[src/rtl/mux8_way.sv]
// Registered 8-to-1 multiplexer with valid qualifier and select echo.
// All outputs come straight from flops; reset is synchronous, active-low.
module mux8_way #(
  parameter int unsigned WIDTH = 1
) (
  input  logic             clk,
  input  logic             rst_n,
  input  logic [WIDTH-1:0] in7,
  input  logic [WIDTH-1:0] in6,
  input  logic [WIDTH-1:0] in5,
  input  logic [WIDTH-1:0] in4,
  input  logic [WIDTH-1:0] in3,
  input  logic [WIDTH-1:0] in2,
  input  logic [WIDTH-1:0] in1,
  input  logic [WIDTH-1:0] in0,
  input  logic [2:0]       sel,
  input  logic             in_valid,
  output logic [WIDTH-1:0] out,
  output logic             out_valid,
  output logic [2:0]       out_sel
);

  logic [WIDTH-1:0] out_q, out_d;
  logic             out_valid_q, out_valid_d;
  logic [2:0]       out_sel_q, out_sel_d;

  // Data and select echo hold when nothing is captured; only valid drops.
  always_comb begin
    out_d       = out_q;
    out_sel_d   = out_sel_q;
    out_valid_d = 1'b0;
    if (in_valid) begin
      out_valid_d = 1'b1;
      out_sel_d   = sel;
      unique case (sel)
        3'd0: out_d = in0;
        3'd1: out_d = in1;
        3'd2: out_d = in2;
        3'd3: out_d = in3;
        3'd4: out_d = in4;
        3'd5: out_d = in5;
        3'd6: out_d = in6;
        3'd7: out_d = in7;
      endcase
    end
  end

  always_ff @(posedge clk) begin
    if (!rst_n) begin
      out_q       <= '0;
      out_valid_q <= 1'b0;
      out_sel_q   <= '0;
    end else begin
      out_q       <= out_d;
      out_valid_q <= out_valid_d;
      out_sel_q   <= out_sel_d;
    end
  end

  assign out       = out_q;
  assign out_valid = out_valid_q;
  assign out_sel   = out_sel_q;

endmodule

[config.mk]
export PLATFORM = ihp-sg13g2
export DESIGN_NAME = mux8_way
export DESIGN_NICKNAME = d
export VERILOG_FILES = /design/src/rtl/mux8_way.sv
export SDC_FILE = /design/constraint.sdc
export NUM_CORES = 1
export LEC_CHECK = 0
export BUFFER_PORTS_ARGS = -buffer_cell sg13g2_buf_4
export CORE_AREA = 18 18 81 84
export CTS_BUF_LIST = sg13g2_buf_16
export DETAILED_ROUTE_END_ITERATION = 8
export DIE_AREA = 0 0 99 102
export SETUP_SLACK_MARGIN = 0.5
export SYNTH_ARGS = -nofsm -noshare
export SYNTH_HDL_FRONTEND = slang
export SYNTH_SLANG_ARGS = --single-unit
[constraint.sdc]
create_clock -name clk -period 0.8 [get_ports clk]
set_clock_uncertainty 0.2 [all_clocks]
set_input_delay 0.2 -clock clk [delete_from_list [all_inputs] [get_ports clk]]
set_output_delay 0.2 -clock clk [all_outputs]
set_load 0.05 [all_outputs]
==> results of run 1 <==
worst min-delay path by stage:
stage / endpoint / cells after the start
3_5_place_dp: out_valid / 2
3_3_place_gp: out_sel[1] / 2
5_1_grt: out_sel[2] / 2
2_1_floorplan: out_valid / 1
4_1_cts: out / 2
6_report: out_sel[2] / 2
through the flow:
| step | hold WS [ps] | instances | utilization (%) | instance area [um2] | total power, uW |
|---|---|---|---|---|---|
| 2_1_floorplan | 86.5 | 27 | - | 530 | 428 |
| 6_report | 51.4 | 55 | 29.7 | 1190 | 1220 |
| 3_5_place_dp | 175 | 49 | 20.5 | 822 | 498 |
| 5_1_grt | 53.1 | 55 | 29.7 | 1190 | 1260 |
| 3_3_place_gp | 175 | 49 | 20.5 | 822 | 496 |
| 4_1_cts | 44.6 | 55 | 29.1 | 1170 | 1230 |
cell usage after synthesis:
master | number | area share [%]
and2_1 | 5 | 9.2
dfrbpq_1 | 5 | 50
mux2_1 | 2 | 7.4
mux2_2 | 3 | 12
mux4_1 | 1 | 7.7
nand2b_1 | 1 | 1.8
nand3_1 | 2 | 3.7
nand3b_1 | 1 | 2.6
nand4_1 | 1 | 2.2
nor2b_1 | 1 | 1.8
tiehi | 1 | 1.5
critical path: stages:
cell,delay [ps]
buf_16,50
mux4_1,210
nand3_1,40
nand4_1,80
and2_1,80
kinds of logic after synthesis:
family / count (synthesis) / share of synthesized area (%)
flops: 5 / 49.8
mux: 6 / 27.3
other cells: 1 / 1.48
simple gates: 11 / 21.4
registers in the layout, summed over array words and instances (netlist names):
signal and count:
out 1, out_sel 3, out_valid 1
metal layers:
metal | global-route usage, % | wire, um | vias to the layer above
Metal2 | 6.16 | 788 | 103
Metal1 | - | - | 146
Metal5 | 0 | 0 | -
Metal3 | 3.49 | 561 | 4
Metal4 | 0 | 46 | 0
power by group:
group	switching, uW	total (uW)	internal (uW)
Clock	122	669	547
Combinational	57.6	185	128
Sequential	6.65	368	361
Total	186	1220	1040
area by class of cell:
| cell class | count | area share (%) |
|---|---|---|
| clock buffer | 3 | 11.4 |
| timing repair buffer | 24 | 43.6 |
| multi-input combinational | 17 | 20.1 |
| sequential | 5 | 21.3 |
| clock inverter | 1 | 0.457 |
| tie | 5 | 3.05 |
repair_timing:
item	in CTS	in global routing
setup buffers	2	0
resized for setup	15	1
setup endpoints to repair	10	10
pin swaps	2	2
endpoints found under the hold margin	0	0
==> flow_summary.yaml, run 1 <==
place:
  place_ws_ps: -232
  gp_congestion: 0.463
  port_buffers: 18
setup_path:
  cp.arrival_ps: 670
  rrSetupSlack_ps: 20
  crit_fanout: 4
  reg2reg_to: "out"
  crit_type: "in2reg"
  startpoint_type: "input pin"
  timing.critical_path.from: "sel[2]"
  endpoint_kind: "register"
  cp.required_ps: 600
  crit_path_end: "out"
  rr_worst_depth: 4
  r2r_start: "out"
logic_synthesis:
  yosysUniqueCellTypes: 11
  ys_ff_latch: 5
  ys_seq_area_share_pct: 49.8
  ys_warn_count: 1
  synth_area_um2: 492
  syn_inst: 23
  syn_avg_cell_area_um2: 21.4
cts:
  path_clk_slew_ps: 20
  cts_max_level: 1
  clkLatencyLatePin_ps: 120
  clockBufferDepth: 2
  cts_hold_buffers: 0
  cts_sinks: 5
  cts_tree: "done"
  cts_buffers: 3
  root_buffer: "buf_16"
floorplan:
  die_w_um: 99
  die_h_um: 102
  io_pins: 19
  core_mm2: 0.00401
  start_util_pct: 12.3
  fp-row-count: 17
  taps: 0
  die_area_mm2: 0.0101
sta:
  finalSetupViolCount: 1
  fin_ws_ps: -64.1
  fmax_mhz: 1160
  period_needed_ps: 864
  finalCritPeriodShare_pct: 108
  hold_viol_final: 0
  tns_ps: -64.1
  relSlewSlack_pct: 96.7
  rsz0062_at_grt: "yes"
  slew_viol_final: 0
  tightest_slew_ps: 83.2
  drv_fanout: 0
final_layout:
  drive_above_1_share_pct: 56.4
  final_cell_mix: "10 x buf_4, 8 x buf_16"
  areaGrowthSynthToFinish_pct: 142
  multi_input_area_um2: 240
  nFillCells: 269
  n_antenna_cell: 0
  final_common_cell: "buf_4"
  seqCellArea_um2: 254
  final_nets: 70
power_and_ir_drop:
  powerDensity_mw_per_mm2: 1030
  leakagePower_uw: 0.192
  peakVddDrop_mv: 2.30
status:
  violations: "setup timing"
  outcome: "finished with violations"
detailed_routing:
  ant_nets: 0
  drtIter0Drc: 21
  viasPerCell: 4.60
  vias: 253
  avgRoutedWirePerCell_um: 25.4
  first_pass_iters: 4
  drt_wl_total_um: 1400
  drc: 0
min_path:
  hp-start: "rst_n"
  hold_path.class: "in2reg"
global_route:
  grt_pass1_vias: 311
  antenna_found_initial: 0
  grt_use_total_pct: 2.35
  grt_pass1_wl_um: 2200
  grt-ovfl-total: 0
  grt_max_degree: 6
flow_run:
  drv_cap: 0
No activity file was read; power rests on OpenSTA's default activity.
==> inputs of run 2 (changes only) <==
Settings changed: CORE_AREA 18 18 81 84 to 24 24 87 90, DIE_AREA 0 0 99 102 to 0 0 111 114.
==> run 2 against run 1 <==
Effect of this change:
- routed wire length increased by 1.1%
- count of clock-buffer cells in the layout unchanged
- critical path depth unchanged
- die area increased by 25%
- utilization about the same
- critical endpoint unchanged
- sequential power about the same
- global-route usage decreased by 0.56 points
- the flow still finishes with violations (setup timing)
- hold slack improved by 0.62 ps
- final cell count increased by 7.3%
- worst setup slack got worse by 17 ps
- non-clock buffer count increased by 4
- combinational power decreased by 10%
==> flow_summary.yaml, run 2 (same netlist as run 1, synthesis figures left out) <==
detailed_routing:
  drt_wl_total_um: 1410
  first_pass_iters: 2
  avgRoutedWirePerCell_um: 23.9
  drc: 0
  drtIter0Drc: 5
  viasPerCell: 4.12
  ant_nets: 0
  vias: 243
cts:
  clkLatencyLatePin_ps: 120
  clockBufferDepth: 2
  cts_tree: "done"
  cts_sinks: 5
  cts_buffers: 3
  cts_max_level: 1
  path_clk_slew_ps: 20
  root_buffer: "buf_16"
place:
  post-dp-hpwl_um: 1230
  gp_congestion: 0.489
  place_ws_ps: -235
  port_buffers: 18
setup_path:
  cp.required_ps: 600
  cp.arrival_ps: 680
  crit_fanout: 4
  rrSetupSlack_ps: 30
  startpoint_type: "input pin"
  endpoint_kind: "register"
  crit_type: "in2reg"
power_and_ir_drop:
  leakagePower_uw: 0.177
  peakVddDrop_mv: 7.76
  powerDensity_mw_per_mm2: 1060
flow_run:
  drv_cap: 0
floorplan:
  io_pins: 19
  start_util_pct: 12.9
  die_w_um: 111
  die_area_mm2: 0.0127
  die_h_um: 114
  fp-row-count: 16
  core_mm2: 0.00380
  taps: 0
sta:
  finalSetupViolCount: 2
  tightest_slew_ps: 88.9
  finalCritPeriodShare_pct: 110
  period_needed_ps: 881
  hold_viol_final: 0
  fmax_mhz: 1140
  fin_ws_ps: -80.9
  relSlewSlack_pct: 96.5
  drv_fanout: 0
  rsz0062_at_grt: "yes"
  slew_viol_final: 0
final_layout:
  drive_above_1_share_pct: 52.5
  areaGrowthSynthToFinish_pct: 130
  post-route-util_pct: 29.7
  largest_register_ffs: 3
  final_cell_mix: "11 x buf_4, 8 x buf_1, 6 x buf_8"
  final_common_cell: "buf_4"
  n_antenna_cell: 0
  final_nets: 74
  nFillCells: 271
status:
  outcome: "finished with violations"
  violations: "setup timing"
global_route:
  grt_pass1_vias: 308
  antenna_found_initial: 0
  grt_use_total_pct: 1.79
  grt-ovfl-total: 0
  grt_pass1_wl_um: 2250
  grt_max_degree: 7
min_path:
  hold_path.class: "in2reg"
run 2: changes by cell type in the layout (fill, tap and decap cells not counted):
| cell | change |
|---|---|
| buf_2 | +1 |
| buf_4 | +1 |
| buf_8 | +1 |
| buf_16 | -3 |
| buf_1 | +4 |
run 2: routing by layer:
layer   GRT usage [%]  vias up  wire length [um]
Metal4              0        0                 0
Metal5              0        -                 0
Metal1              -      154                 -
Metal3           2.93        0               577
Metal2           4.44       89               834
run 2: power breakdown:
part	total (uW)	internal (uW)	switching (uW)
clock network	665	547	117
registers	368	361	6.80
logic	166	111	54.8
run 2: final timing paths:
| check | start | to | cells after the start |
|---|---|---|---|
| setup / recovery | sel[2] | out | 5 |
| hold / removal | rst_n | out | 2 |
| setup reg to reg | out_sel[2] | out_sel[2] | 3 |
| hold reg to reg | out | out | 3 |
run 2: cell type report:
| class | instances | area [um2] | share of cell area, % |
|---|---|---|---|
| clock inverter | 1 | 5.44 | 0.482 |
| multi-input combinational | 17 | 240 | 21.2 |
| sequential | 5 | 254 | 22.5 |
| tie | 5 | 36.3 | 3.21 |
| clock buffer | 3 | 136 | 12.0 |
| timing repair buffer | 28 | 459 | 40.6 |
run 2: repair_timing:
action,CTS,global route
gates resized for setup,11,0
hold buffers,0,0
endpoints found under the setup margin,10,10
pin swaps,1,1
setup buffers,3,1
run 2: through the flow:
stage | cell area [um2] | hold slack, ps | std cells | setup TNS, ps | total power [uW]
after floorplan | 530 | 86.5 | 27 | -98.7 | 428
after detailed placement | 836 | 174 | 51 | -547 | 500
after global routing | 1130 | 56.5 | 59 | -208 | 1240
after global placement | 836 | 174 | 51 | -510 | 499
final | 1130 | 52.1 | 59 | -90.1 | 1200
after CTS | 1120 | 45.2 | 58 | -90.8 | 1210
run 2: worst max-delay path, cell delays in order:
cell and delay [ps]:
buf_16 50, mux4_1 210, nand3_1 40, nand4_1 90, and2_1 90
==> inputs of run 3 (changes only) <==
Settings changed: SKIP_CTS_REPAIR_TIMING from default to 1.
==> run 3 against run 2 <==
Effect of this change:
- the flow still finishes with violations (setup timing)
- flip-flop and latch count unchanged
- largest power group unchanged
- final area up 0.16%
- via count increased by 2.9%
- critical path depth unchanged
==> flow_summary.yaml, run 3 (same netlist as run 1, synthesis figures left out) <==
status:
  outcome: "finished with violations"
  violations: "setup timing"
floorplan:
  core_mm2: 0.00380
  die_h_um: 114
  die_w_um: 111
  io_pins: 19
  start_util_pct: 12.9
  fp-row-count: 16
  taps: 0
  die_area_mm2: 0.0127
power_and_ir_drop:
  totalPowerFinal_uw: 1200
  peakVddDrop_mv: 2.78
  powerDensity_mw_per_mm2: 1060
  leakagePower_uw: 0.177
sta:
  relSlewSlack_pct: 96.4
  fin_ws_ps: -86.8
  whs_ps: 46.2
  tightest_slew_ps: 89.2
  fmax_mhz: 1130
  tns_ps: -107
  finalCritPeriodShare_pct: 111
  period_needed_ps: 887
  rsz0062_at_grt: "yes"
  hold_viol_final: 0
  drv_fanout: 0
  finalSetupViolCount: 3
  slew_viol_final: 0
detailed_routing:
  drt_wl_total_um: 1450
  first_pass_iters: 3
  wl_metal4_um: 0
  route.metal3.wl_um: 586
  wl_metal2_um: 860
  drc: 0
  drtIter0Drc: 10
  vias: 250
  avgRoutedWirePerCell_um: 24.5
  viasPerCell: 4.24
  ant_nets: 0
place:
  port_buffers: 18
  gp_congestion: 0.489
  post-dp-hpwl_um: 1230
setup_path:
  startpoint_type: "input pin"
  critPathMaxStageDelay_ps: 210
  crit_type: "in2reg"
  endpoint_kind: "register"
  cp.required_ps: 600
  critPathSlowestCell: "mux4_1"
  reg2reg_to: "out_sel[2]"
  cp.arrival_ps: 690
  crit_fanout: 4
  r2r_start: "out_sel[2]"
  rrSetupSlack_ps: 40
  rr_worst_depth: 3
  cp_cell_sequence: "buf_16 > mux4_1 > nand3_1 > nand4_1 > and2_1"
final_layout:
  post-route-util_pct: 29.8
  final_cell_mix: "11 x buf_4, 7 x buf_1, 6 x buf_8"
  final_common_cell: "buf_4"
  seqCellArea_um2: 254
  drive_above_1_share_pct: 54.2
  areaGrowthSynthToFinish_pct: 130
  largest_register_ffs: 3
  final_nets: 74
  nFillCells: 269
  multi_input_area_um2: 240
  n_antenna_cell: 0
global_route:
  grt-ovfl-total: 0
  grt_max_degree: 7
  grt_pass1_vias: 311
  grt_pass1_wl_um: 2230
  antenna_found_initial: 0
  grt_use_total_pct: 1.78
cts:
  cts_max_level: 1
  path_clk_slew_ps: 20
  cts_buffers: 3
  clkLatencyLatePin_ps: 120
  cts_tree: "done"
  clockBufferDepth: 2
  cts_sinks: 5
  root_buffer: "buf_16"
flow_run:
  drv_cap: 0
min_path:
  hold_path_end: "out"
  whs_path_depth: 2
  hp-start: "rst_n"
  hold_path.class: "in2reg"
==> run 3: area by class of cell <==
cell class,count,share of cell area (%)
tie,5,3.21
sequential,5,22.4
timing repair buffer,28,40.7
multi-input combinational,17,21.2
clock inverter,1,0.481
clock buffer,3,12.0
==> run 3: where the power goes <==
group          internal, uW  switching (uW)  total (uW)
logic                   112            54.8         167
clock network           547             118         665
registers               361            6.87         368
==> run 3: metal layers <==
metal,GRT usage [%],up-vias,part of all wire [%]
Metal1,-,154,-
Metal2,4.40,96,59
Metal3,2.93,0,41
Metal4,0,0,0
Metal5,0,-,0
==> run 3: metrics by stage <==
stage	area, um2	instances	worst slack, ps
finish	1130	59	-86.8
global route	1130	59	-154
CTS	978	55	-112
detailed placement	836	51	-235
global placement	836	51	-224
floorplan	530	27	-98.7
==> run 3: critical path: cells and delay by family <==
kind / cells / cell delay [ps]
buffers and inverters: 1 / 50
muxes: 1 / 210
and+or+nand+nor: 3 / 230
==> run 3: worst max path at each step <==
stage | start | end | slack (ps) | cells past startpoint
after global placement | sel[2] | out | -220 | 5
after floorplan | sel[2] | out | -100 | 4
after CTS | sel[2] | out | -110 | 5
after detailed placement | sel[2] | out | -240 | 5
after global routing | sel[2] | out | -150 | 5
final | sel[2] | out | -90 | 5
